===== config.mk =====
export PLATFORM = asap7
export DESIGN_NAME = count_snapshot_fifo
export DESIGN_NICKNAME = d
export VERILOG_FILES = /design/src/rtl/count_snapshot_fifo.sv
export SDC_FILE = /design/constraint.sdc
export NUM_CORES = 1
export LEC_CHECK = 0
export BUFFER_PORTS_ARGS = -buffer_cell BUFx2_ASAP7_75t_R
export CAP_MARGIN = 20
export CORE_UTILIZATION = 40
export CORNER = BC
export DETAILED_ROUTE_END_ITERATION = 7
export SLEW_MARGIN = 20
export SYNTH_ARGS = -nofsm -noshare
export SYNTH_HDL_FRONTEND = slang
export SYNTH_SLANG_ARGS = --single-unit
export TNS_END_PERCENT = 100

===== constraint.sdc =====
# times in ps, capacitances in fF
create_clock -name clk -period 490 [get_ports clk]
set_input_delay 24.5 -clock clk [delete_from_list [all_inputs] [get_ports clk]]
set_output_delay 24.5 -clock clk [all_outputs]
set_load 5 [all_outputs]

===== src/rtl/count_snapshot_fifo.sv =====
// count_snapshot_fifo: timestamps trigger pulses as {epoch, count} and queues them in a FWFT FIFO.
// Latency: a trigger sampled at edge N is visible on rd_data/rd_valid right after edge N.
// Backpressure: rd_ready low lets the FIFO fill; triggers while full (no same-edge pop) are dropped and flagged.
//
// Ports:
//   clk, reset (async active-low)   - clock and reset
//   count_in [CNT_W]                - free-running counter value, sampled every cycle
//   trigger                         - capture request, level-sampled per cycle
//   rd_ready / rd_valid / rd_data   - valid/ready read port, rd_data = {epoch, count}
//   level, full                     - occupancy, 0..DEPTH
//   clear_ovf, overflow, drop_cnt   - sticky drop flag, its clear, and the dropped-trigger counter
//
// Build option: define SNAP_DROP_CNT_EN to get a saturating 8-bit drop counter;
// without it drop_cnt is tied to 0.

module count_snapshot_fifo #(
  parameter  int CNT_W   = 8,
  parameter  int EPOCH_W = 8,
  parameter  int DEPTH   = 8,
  localparam int LW      = $clog2(DEPTH) + 1
) (
  input  logic                       clk,
  input  logic                       reset,
  input  logic [CNT_W-1:0]           count_in,
  input  logic                       trigger,
  input  logic                       rd_ready,
  input  logic                       clear_ovf,
  output logic                       rd_valid,
  output logic [EPOCH_W+CNT_W-1:0]   rd_data,
  output logic [LW-1:0]              level,
  output logic                       full,
  output logic                       overflow,
  output logic [7:0]                 drop_cnt
);

  typedef struct packed {
    logic [EPOCH_W-1:0] epoch;
    logic [CNT_W-1:0]   count;
  } snap_t;

  logic [CNT_W-1:0]   prev_cnt;
  logic [EPOCH_W-1:0] epoch;
  logic [EPOCH_W-1:0] epoch_next;
  logic               wrap;

  logic [LW-1:0]      wr_ptr;
  logic [LW-1:0]      rd_ptr;
  snap_t              mem [DEPTH];

  logic               push;
  logic               pop;
  logic               drop;

  // A decreasing count means the upstream counter rolled over; equal values
  // (counter held) are deliberately not a wrap.
  assign wrap       = (count_in < prev_cnt);
  assign epoch_next = epoch + EPOCH_W'(wrap);

  // All status outputs derive from registered pointers only, so nothing on
  // trigger/count_in reaches an output combinationally.
  assign level    = wr_ptr - rd_ptr;
  assign full     = (level == LW'(DEPTH));
  assign rd_valid = (wr_ptr != rd_ptr);
  assign rd_data  = mem[rd_ptr[LW-2:0]];

  assign pop  = rd_valid & rd_ready;
  // A same-edge pop frees the slot, so a full FIFO can still accept the push.
  assign push = trigger & (~full | pop);
  assign drop = trigger & full & ~pop;

  always_ff @(posedge clk or negedge reset) begin
    if (!reset) begin
      prev_cnt <= '0;
      epoch    <= '0;
    end else begin
      prev_cnt <= count_in;
      epoch    <= epoch_next;
    end
  end

  always_ff @(posedge clk or negedge reset) begin
    if (!reset) begin
      wr_ptr <= '0;
      rd_ptr <= '0;
    end else begin
      if (push) wr_ptr <= wr_ptr + LW'(1);
      if (pop)  rd_ptr <= rd_ptr + LW'(1);
    end
  end

  // Storage needs no reset: pointers alone define which entries are live.
  always_ff @(posedge clk) begin
    if (push) begin
      mem[wr_ptr[LW-2:0]] <= '{epoch: epoch_next, count: count_in};
    end
  end

  // Set has priority over clear so a drop on the clearing edge is not lost.
  always_ff @(posedge clk or negedge reset) begin
    if (!reset) begin
      overflow <= 1'b0;
    end else if (drop) begin
      overflow <= 1'b1;
    end else if (clear_ovf) begin
      overflow <= 1'b0;
    end
  end

`ifdef SNAP_DROP_CNT_EN
  logic [7:0] drop_q;

  always_ff @(posedge clk or negedge reset) begin
    if (!reset) begin
      drop_q <= '0;
    end else if (clear_ovf) begin
      // Clear restarts the count, counting a drop on the same edge.
      drop_q <= drop ? 8'd1 : 8'd0;
    end else if (drop && (drop_q != 8'hFF)) begin
      drop_q <= drop_q + 8'd1;
    end
  end

  assign drop_cnt = drop_q;
`else
  assign drop_cnt = '0;
`endif

endmodule


# Word level (Yosys, flattened, before mapping)

Memory sizes are Yosys's and may differ from the RTL's.
Cells that the tools add are included.

Div/mod/pow operators: 0
Bitwise operators: 7
Add/sub/neg operators: 4
Reduce and logical (&&, ||, !) cells: 1
Equal/unequal tests: 2
Shifts and indexed selects: 0
Multiply operators: 0
Muxes and demuxes: 4
$lt $le $gt $ge: 1

Operator list:

| operator            | number |
|---|---|
| $add 4x1->4 const B | 2 |
| $add 8x1->8         | 1 |
| $lt 8x8->1          | 1 |
| $and 1x1->1         | 4 |
| $eq 4x4->1 const B  | 1 |
| $mux 1              | 4 |
| $ne 4x4->1          | 1 |
| $sub 4x4->4         | 1 |
| $not 1->1           | 2 |
| $reduce_bool 2->1   | 1 |
| $or 1x1->1          | 1 |

Input bits: 13
Memory bits (writable): 128
Logic and storage cells: 25
Register bits: 25
Bits in latches: 0
Memory bits (read-only): 0
Memories kept: 1

Memory list:

| name | depth | width | read ports | clocked after Yosys merged registers in | write ports | RTL line | RTL |
|---|---|---|---|---|---|---|---|
| mem  | 8     | 16    | 1          | 0                                       | 1           | 48       | `snap_t mem [DEPTH];` |

# Longest topological paths before layout

Gate-level depths: netlist (run 1).

Word-level depth: 7
Depth in mapped cells: 12
Mapped depth without buffers: 8

# Least setup slack after synthesis (run 1)

Ideal clock, no wire load.

Path type: reg2reg
From: reg rd_ptr[0]
To: mem mem[0][3] (netlist name)
Data required time: 474.9 ps
Library setup time: 15.1 ps
Clock period less this slack: 272.0 ps
Setup slack: 218.0 ps
Path buffers: 4
Cell stages (with the launch flop): 13
Arrival time: 256.9 ps
Path through: DFFASRHQNx1 BUFx2 INVx1 BUFx2 NAND2x1 FAx1 XNOR2x2 AOI211x1 BUFx3 AO21x2 BUFx3 NAND2x1 OA21x2

Longest elaborated chain between the ends: 7
Elaborated cells between the ends (all ways): 9

Ends and longest elaborated chain:

| element                      | RTL line | RTL |
|---|---|---|
| from (decl)                  | 47       | `logic [LW-1:0] rd_ptr;` |
| from (signal assigned)       | 87       | `if (pop) rd_ptr <= rd_ptr + LW'(1);` |
| $sub 4x4->4                  | 61       | `assign level = wr_ptr - rd_ptr;` |
| net level[2]                 | 30       | `output logic [LW-1:0] level,` |
| $eq 4x4->1                   | 62       | `assign full = (level == LW'(DEPTH));` |
| $not 1->1                    | 68       | `assign push = trigger & (~full \| pop);` |
| $or 1x1->1                   | 68       |  |
| $and 1x1->1                  | 68       |  |
| $mux 1                       | 93       | `if (push) begin` |
| $mux 1 (not written as such) | 94       | `mem[wr_ptr[LW-2:0]] <= '{epoch: epoch_next, count: count_in};` |
| to (decl)                    | 48       |  |

The timed path passes the listed nets, and every way through them passes these cells.

# Worst setup path after layout (run 1)

From: reg rd_ptr[0]
To: out rd_data[6]

Longest elaborated chain between the ends: 1

Ends and longest elaborated chain:

| element      | RTL line | RTL |
|---|---|---|
| $mem_v2 8x16 | n/a      |  |
| to (decl)    | 29       | `output logic [EPOCH_W+CNT_W-1:0] rd_data,` |

Every way passes these cells.

==> flow_summary.ini, run 1 <==
[run_status]
status = completed

[clock_tree]
post-cts-setup-buffers = 0
cts_made_buffers = 17
h-tree-depth = 4
cts_hold_buf = 31
insertion_delay_ps = 64
clk_pin_slew_ps = 13
ctsResizeCount = 0
cts_buffer_depth = 2
cts_sinks = 153
cts.root.buffer_cell = BUFx4
cts_tree = built

[timing]
timing.final.crit_share = 0.733
rsz0062_at_grt = no
tightestPinTransition_ps = 166
finClkSkew_ps = 6.25
finalHoldViolations = 0
drv_slew = 0
period_needed_ps = 359
slew-limit-headroom = 0.481
max_freq_mhz = 2780
fin_tns_setup_ps = 0
finalSetupViolations = 0

[grt]
grt_util_all_layers = 0.0739
grt.overflow.total = 0
grt_pass1_wl_um = 3170
grt_max_degree = 70
grt_pass1_vias = 6081

[critical_path]
startpoint_type = flop
end_kind = primary output
cp.required_ps = 466
cp_cell_sequence = BUFx3 -> OA211x2 -> OR3x1 -> OA21x2 -> BUFx2
critical_path.max_fanout = 67
cp_slowest_cell = DFFASRHQNx1
critPathBufInv = 2
cp.arrival_ps = 335
crit_family = buffers and inverters
cp.depth = 5
worstSetupPathType = flop to primary output
rr_worst_depth = 8
slowest_delay_ps = 76

[floorplan]
initial_core_util = 0.407
core_um2 = 265
fp.dieH_um = 18.4
io_pins = 44
die_w_um = 18.4
num_rows = 60
die-area_um2 = 339

[synth]
netlist-cell-type-count = 34
synthCells = 807
ys_ff_latch = 153
synthFlopType = DFFHQNx1
synth.cell_area_um2 = 108
synth_area_per_cell_um2 = 0.134
async_reset_ff_frac = 0.163
ys_seq_area_frac = 0.434
yosysWarningCount = 1

[cells_and_area]
drive_above_1_share = 0.418
fin_util = 0.450
syn_to_final_growth_pct = 10.6
nets = 875
fill_cells = 1315
num_antenna_cells = 0

[drt]
drt-vias-per-instance = 6.93
drt-initial-drc-count = 157
num_vias = 6893
firstDrtPassIters = 4
wl_um = 2050
ant_nets = 0
routedWlPerCell_um = 2.07
drcViolationCount = 0

[place]
routabilityCongestion = 0.542
portBuffers = 35
hpwl_um = 1250

[min_path]
worstHoldPathCells = 4
min_path_type = input port to flop

[pwr]
p_per_area_nw_per_um2 = 26500
irDropWorstVdd_mv = 11.0
p_leak_nw = 71.5

[job]
cap_viol_max_count = 0
[cell type report]
cell class	count	area, um^2	share of cell area
flip-flops and latches	153	46.8	0.392
repair buffers	75	5.55	0.0465
well taps	120	3.50	0.0293
inverters	60	2.64	0.0221
tie cells	33	1.44	0.0121
clock inverters	8	1.31	0.0110
clock buffers	24	5.90	0.0495
multi-input cells	521	52.2	0.437
[tightest hold or removal path, cell delays in order]
cell	delay (ps)
BUFx2	10
BUFx2	17
AO32x1	17
BUFx2	12
[sequential cells by signal, summed over array words and instances (netlist names)]
| register | count |
|---|---|
| epoch | 8 |
| mem | 128 |
| overflow | 1 |
| prev_cnt | 8 |
| rd_ptr | 4 |
| wr_ptr | 4 |
[power by group]
group	switching (W)	internal, W
clock network	0.000212	0.000361
logic	0.000753	0.000794
registers	0.000182	0.000857
total	0.00115	0.00201
[logic make-up (layout without fill, tap and decap cells)]
| logic type | count (synthesis) | in the layout | synth area share |
|---|---|---|---|
| compound gates | 250 | 250 | 0.246 |
| xor+xnor | 22 | 22 | 0.0330 |
| fa+ha+maj | 4 | 4 | 0.00554 |
| buf+inv | 131 | 167 | 0.0816 |
| flops | 153 | 153 | 0.434 |
| other cells | 2 | 33 | 0.000811 |
| simple gates | 245 | 245 | 0.200 |
[cells in the mapped netlist, types with 2 or more instances]
cell         number  area share
OR3x1            26       0.021
INVx1            59       0.024
AND4x1            2      0.0019
DFFHQNx1        128        0.35
OR2x2            21       0.017
MAJx2             3      0.0036
DFFASRHQNx1      25       0.088
BUFx4f            6      0.0065
AND2x2           10      0.0081
XOR2x2           13       0.019
XNOR2x2           7       0.010
BUFx6f            7      0.0095
AO21x1           24       0.019
OA21x2          145        0.14
OAI21x1          20       0.022
NAND2x1         181        0.15
OR4x1             2      0.0019
BUFx2            43       0.029
AO21x2            7      0.0066
XOR2x1            2      0.0032
OA211x2          49       0.053
BUFx3            15       0.012
[path summary, 6_finish.rpt]
check / start / end / slack (ps)
worst max-delay path: rd_ptr[0]$_DFFE_PN0P_ / rd_data[6] / 131
worst min-delay path: trigger / overflow$_DFFE_PN0P_ / 5
worst max register to register: rd_ptr[0]$_DFFE_PN0P_ / mem[7][5]$_DFFE_PP_ / 145
worst min register to register: mem[6][3]$_DFFE_PP_ / mem[6][3]$_DFFE_PP_ / 44
max in group asynchronous: reset / epoch[4]$_DFF_PN0_ / 455
min in group asynchronous: reset / rd_ptr[2]$_DFFE_PN0P_ / 9
[metrics by stage]
step / area [um^2] / power [W] / hold slack (ps) / setup WS [ps] / cells
2_1_floorplan: 109 / 0.00243 / 7.60 / 218 / 838
3_3_place_gp: 110 / 0.00260 / 36.8 / 151 / 928
3_5_place_dp: 110 / 0.00260 / 37.0 / 147 / 928
4_1_cts: 119 / 0.00317 / 0.150 / 126 / 991
5_1_grt: 119 / 0.00326 / 3.22 / 115 / 994
6_report: 119 / 0.00316 / 5.13 / 131 / 994
[routing by layer]
layer / global-route usage / wire length (um) / part of all wire / vias to the layer above
M7: 0 / 0 / 0 / -
M6: 0 / 0 / 0 / 0
M5: 0.0159 / 35 / 0.017 / 0
M4: 0.0175 / 108 / 0.053 / 38
M3: 0.139 / 947 / 0.46 / 249
M2: 0.191 / 962 / 0.47 / 3892
M1: - / - / - / 2714
[cells in the final DEF (no fill, tap or decap), types with 2 or more instances in the layout]
cell type / instances
MAJx2: 3
NAND2x1: 181
OR2x2: 21
OAI21x1: 20
OR4x1: 2
INVx1: 59
BUFx24: 5
XOR2x1: 2
AO21x2: 7
CKINVDCx5p33: 2
INVx5: 4
DFFHQNx1: 128
BUFx3: 6
XOR2x2: 13
OA21x2: 145
AND4x1: 2
DFFASRHQNx1: 25
AND2x2: 10
TIEHIx1: 25
BUFx10: 16
BUFx2: 69
OR3x1: 26
TIELOx1: 8
XNOR2x2: 7
AO21x1: 24
OA211x2: 49
(Power assumes the default switching activity.)
==> run 2: changes to the inputs <==
- ABC_AREA: default -> 1
- clock period: 490 -> 300 ps (I/O delays scaled with it)
==> run 2 against run 1 <==
Net effect: first-iteration DRC count increased by 8.9%; combinational power increased by 97%; non-clock buffer count increased by 37; count of clock-buffer cells in the layout decreased by 3; setup slack got worse by 130 ps; routed wire length increased by 29%; cell area increased by 13%; largest cell class unchanged; largest power group unchanged; critical path depth increased by 1; utilization decreased by 0.075 points; synthesized cell count increased by 12%; via count increased by 18%.
==> flow_summary.ini, run 2 <==
[synth]
ys_top_cells_by_area = DFFHQNx1 31%, OAI21x1 23%, DFFASRHQNx1 7.8%, INVx1 5.7%, OA21x2 5.2%
netlist-cell-type-count = 38
synthCells = 907
ys_seq_area_frac = 0.384
async_reset_ff_frac = 0.163
synthFlopType = DFFHQNx1
synth.cell_area_um2 = 122
yosysMostFrequentCell = OAI21x1
yosysTopAreaCell = DFFHQNx1
ys_ff_latch = 153
yosysWarningCount = 1
synthTopCellsByCount = 243 x OAI21x1, 159 x INVx1, 128 x DFFHQNx1
yosysTopAreaCellShare = 0.306
synth_area_per_cell_um2 = 0.134

[place]
place_ws_ps = 4.88
dp.cells = 1063
place_area_um2 = 126
hpwl_um = 1680
portBuffers = 35
routabilityCongestion = 0.535

[cells_and_area]
fin_cells = 1145
design_area_um2 = 135
num_antenna_cells = 0
final_common_cell = OAI21x1
drive_above_1_share = 0.276
nets = 1018
largest_register_ffs = 128
syn_to_final_growth_pct = 10.8
mostFrequentLayoutCells = 243 x OAI21x1, 159 x INVx1, 128 x DFFHQNx1, 81 x BUFx2, 66 x NAND2x1
fill_cells = 1522

[clock_tree]
cts.root.buffer_cell = BUFx4
cts_buffer_depth = 2
cts_tree = built
h-tree-depth = 4
clk_pin_slew_ps = 13
cts_sinks = 153
insertion_delay_ps = 63
cts_made_buffers = 17

[pwr]
combinationalPowerShare = 0.570
switching_power_w = 0.00241
switching_share = 0.449
intPower_w = 0.00295
p_per_area_nw_per_um2 = 39700
seq_power_share = 0.284
irDropWorstVdd_mv = 8.08
p_leak_nw = 71.3
clkPwrFrac = 0.145

[timing]
layout_setup_ws_ps = 5.10
finClkSkew_ps = 4.08
timing.final.crit_share = 0.983
max_freq_mhz = 3390
drv_slew = 0
slew-limit-headroom = 0.688
tightestPinTransition_ps = 99.8
fin_hold_ws_ps = 3.27
finalHoldViolations = 0
period_needed_ps = 295
finalSetupViolations = 0

[min_path]
hold_path_end = wr_ptr[2]$_DFFE_PN0P_
min_path_type = input port to flop
hold_start = trigger
worstHoldPathCells = 5

[grt]
grt_pass1_vias = 7394
grt_util_all_layers = 0.0865
grt_pass1_wl_um = 4050
grt_max_degree = 37
grt.overflow.total = 0

[job]
cap_viol_max_count = 0

[run_status]
status = completed

[drt]
routedWlPerCell_um = 2.31
num_vias = 8128
drcViolationCount = 0
firstDrtPassIters = 4
ant_nets = 0
drt-initial-drc-count = 171
drt-vias-per-instance = 7.10
wl_um = 2640

[critical_path]
cp.required_ps = 285
cp.arrival_ps = 280
r2r_start = wr_ptr[0]$_DFFE_PN0P_
startpoint_type = flop
end_kind = primary output
rr_worst_depth = 12
worstSetupPathType = flop to primary output
r2r_slack_ps = 8
critical_path.max_fanout = 36
r2r_end = mem[0][14]$_DFFE_PP_

[floorplan]
io_pins = 44
core_um2 = 300
fp.dieH_um = 19.5
die-area_um2 = 379
die_w_um = 19.5
num_rows = 64
initial_core_util = 0.406
## run 2: changes by cell type after synthesis, sizes merged, moves of 28 or more
cell   change
AO221     +31
NAND2    -109
OA21      -83
OAI21    +223
INV      +116
NOR2      +28
OA211     -49
## run 2: final cells by class
| type | count | area [um^2] | share of cell area |
|---|---|---|---|
| multi-input combinational | 511 | 60.1 | 0.445 |
| sequential | 153 | 46.8 | 0.346 |
| timing repair buffer | 112 | 9.42 | 0.0697 |
| inverter | 176 | 8.15 | 0.0603 |
| clock buffer | 21 | 4.43 | 0.0328 |
| tap | 128 | 3.73 | 0.0276 |
| tie | 33 | 1.44 | 0.0107 |
| clock inverter | 11 | 1.02 | 0.00756 |
## run 2: cell families (layout without fill, tap and decap cells)
group / after synthesis / in the layout / synth area share
compound gates: 367 / 367 / 0.355
buf+inv: 241 / 320 / 0.123
flops: 153 / 153 / 0.384
simple gates: 120 / 120 / 0.106
xor+xnor: 23 / 23 / 0.0303
other cells: 2 / 33 / 0.000718
fa+ha+maj: 1 / 1 / 0.00167
## run 2: power by group through the flow
stage               sequential [W]  clock (W)  combinational, W
floorplan                  0.00153          0           0.00267
finish                     0.00152   0.000779           0.00306
global route               0.00154   0.000809           0.00319
detailed placement         0.00155          0           0.00302
CTS                        0.00153   0.000788           0.00306
global placement           0.00155          0           0.00301
## run 2: routing by layer
metal | vias up | track usage | wire length (um)
M7 | - | 0 | 0
M6 | 0 | 0 | 0
M2 | 4675 | 0.207 | 1100
M1 | 3105 | - | -
M4 | 42 | 0.0182 | 168
M3 | 306 | 0.178 | 1340
M5 | 0 | 0.0154 | 37
## run 2: worst max path at each step
stage / end / start / cells past startpoint
detailed placement: mem[4][4]$_DFFE_PP_ / wr_ptr[0]$_DFFE_PN0P_ / 12
CTS: mem[2][4]$_DFFE_PP_ / wr_ptr[0]$_DFFE_PN0P_ / 11
floorplan: mem[2][8]$_DFFE_PP_ / rd_ptr[0]$_DFFE_PN0P_ / 12
finish: rd_data[3] / rd_ptr[0]$_DFFE_PN0P_ / 6
global route: mem[0][14]$_DFFE_PP_ / wr_ptr[0]$_DFFE_PN0P_ / 12
global placement: mem[4][4]$_DFFE_PP_ / wr_ptr[0]$_DFFE_PN0P_ / 12
## run 2: timing repair
item                                   CTS  global route
endpoints found under the hold margin  103             0
setup buffers                            3             2
pin swaps                                1             1
cloned                                   0             0
resized for setup                        6             3
setup endpoints to repair               16            24
hold buffers                            45             0
## run 2: critical path, cell delays in order (launching register included)
cell,delay [ps]
DFFASRHQNx1,53
BUFx6f,26
NOR2x1,21
BUFx3,28
AO221x1,26
OA22x2,20
BUFx2,20
## run 2: through the flow
step	setup TNS (ps)	util	total power (W)
after floorplan	0	-	0.00420
after global placement	0	0.418	0.00457
after detailed placement	0	0.418	0.00457
after CTS	0	0.449	0.00537
after global routing	-0.0211	0.450	0.00554
final	0	0.450	0.00536
==> run 3: changes to the inputs <==
- clock period: 300 -> 380 ps (I/O delays scaled with it)
==> run 3 against run 2 <==
Net effect: hold slack worse by 0.38 ps; global-route usage down 0.25 points; final cell count fell by 0.79%; clock power is 27% lower; non-clock buffer count is 9 lower; routed wire length down 1.7%; sequential share of layout area rose by 0.17 points; sequential cell count unchanged; power is 23% lower; cell area decreased by 0.48%; utilization is 0.21 points lower; first-iteration DRC count decreased by 7.0%; critical path type unchanged; largest cell class unchanged.
==> flow_summary.ini, run 3 (same netlist as run 2, synthesis figures left out) <==
[run_status]
status = completed

[place]
routabilityCongestion = 0.540
hpwl_um = 1670
place_area_um2 = 125
place_ws_ps = 63.3
portBuffers = 35
dp.cells = 1060

[clock_tree]
cts_tree = built
cts_buffer_depth = 2
cts_sinks = 153
cts_made_buffers = 17
cts.root.buffer_cell = BUFx4
insertion_delay_ps = 65
ctsResizeCount = 0
clk_pin_slew_ps = 14
h-tree-depth = 4

[drt]
drt-vias-per-instance = 7.11
drcViolationCount = 0
ant_nets = 0
wl_m4_um = 176
num_vias = 8076
drt-m2-wl_um = 1110
wl_m3_um = 1270
routedWlPerCell_um = 2.29
wl_um = 2600
firstDrtPassIters = 4
drt-initial-drc-count = 159

[critical_path]
r2r_end = mem[4][6]$_DFFE_PP_
rr_worst_depth = 10
critical_path.max_fanout = 33
r2r_slack_ps = 58
cp.required_ps = 361
cp.arrival_ps = 334
worstSetupPathType = flop to primary output
r2r_start = wr_ptr[0]$_DFFE_PN0P_
end_kind = primary output
startpoint_type = flop

[floorplan]
io_pins = 44
num_rows = 64
die-area_um2 = 379
core_um2 = 300
initial_core_util = 0.406
fp.dieH_um = 19.5
die_w_um = 19.5

[min_path]
worstHoldPathCells = 5
hold_start = trigger
min_path_type = input port to flop
hold_path_end = wr_ptr[2]$_DFFE_PN0P_

[grt]
grt_pass1_wl_um = 3940
grt_pass1_vias = 7124
m2_usage = 0.207
grt_max_degree = 37
grt_util_m4 = 0.0185
busiest_layer = M2
grt_util_all_layers = 0.0840
m3_usage = 0.167
grt.overflow.total = 0

[pwr]
p_leak_nw = 69.1
p_per_area_nw_per_um2 = 30800
irDropWorstVdd_mv = 7.45

[cells_and_area]
num_antenna_cells = 0
nets = 1009
mostFrequentLayoutCells = 243 x OAI21x1, 159 x INVx1, 128 x DFFHQNx1, 79 x BUFx2, 66 x NAND2x1
design_area_um2 = 134
final_common_cell = OAI21x1
drive_above_1_share = 0.270
syn_to_final_growth_pct = 10.3
fin_util = 0.447
fin_cells = 1136
largest_register_ffs = 128
fill_cells = 1523

[timing]
period_needed_ps = 353
rsz0062_at_grt = no
layout_setup_ws_ps = 27.1
timing.final.crit_share = 0.929
finalSetupViolations = 0
max_freq_mhz = 2830
finalHoldViolations = 0
finClkSkew_ps = 5.72
drv_slew = 0
tightestPinTransition_ps = 143
slew-limit-headroom = 0.553
fin_tns_setup_ps = 0

[job]
cap_viol_max_count = 0
==> run 3: area by class of cell <==
type,count,area [um^2],share of cell area
Timing Repair Buffer,103,8.03,0.0598
Tap cell,128,3.73,0.0278
Inverter,176,8.14,0.0605
Sequential cell,153,46.8,0.348
Multi-Input combinational cell,511,60.1,0.447
Tie cell,33,1.44,0.0107
Clock inverter,15,2.84,0.0211
Clock buffer,17,3.37,0.0251
==> run 3: stage by stage <==
| step | hold slack, ps | total power, W |
|---|---|---|
| floorplan | 2.10 | 0.00332 |
| global placement | 25.7 | 0.00358 |
| detailed placement | 25.8 | 0.00358 |
| CTS | 0.263 | 0.00415 |
| global route | 0.707 | 0.00428 |
| finish | 2.89 | 0.00414 |
==> run 3: worst max path at each step <==
stage,end,startpoint,slack [ps],cells after the start
after global routing,rd_data[12],rd_ptr[1]$_DFFE_PN0P_,12,6
after detailed placement,mem[4][6]$_DFFE_PP_,wr_ptr[0]$_DFFE_PN0P_,63,10
after floorplan,mem[2][8]$_DFFE_PP_,rd_ptr[0]$_DFFE_PN0P_,106,12
after CTS,rd_data[10],rd_ptr[1]$_DFFE_PN0P_,24,7
after global placement,mem[6][6]$_DFFE_PP_,wr_ptr[0]$_DFFE_PN0P_,63,10
final,rd_data[12],rd_ptr[1]$_DFFE_PN0P_,27,6
==> run 3: timing repair <==
action,in CTS,in global routing
endpoints found under the setup margin,0,0
setup buffers,0,0
endpoints found under the hold margin,74,0
hold buffers,44,0
==> run 3: power by group <==
group	total, W	internal [W]	leakage [nW]	switching [W]
Combinational	0.00235	0.000849	41.5	0.00150
Clock	0.000572	0.000281	4.48	0.000291
Sequential	0.00121	0.00110	23.1	0.000113
==> run 3: metal layers <==
metal,share of wire,vias up
M1,-,3088
M2,0.43,4612
M3,0.49,334
M4,0.068,42
M5,0.014,0
M6,0,0
M7,0,-
==> run 3: worst max-delay path: stages (launching register included) <==
cell and delay (ps):
DFFASRHQNx1 67, BUFx3 46, NOR2x1 42, BUFx3 39
AO221x1 28, OA22x2 20, BUFx2 20
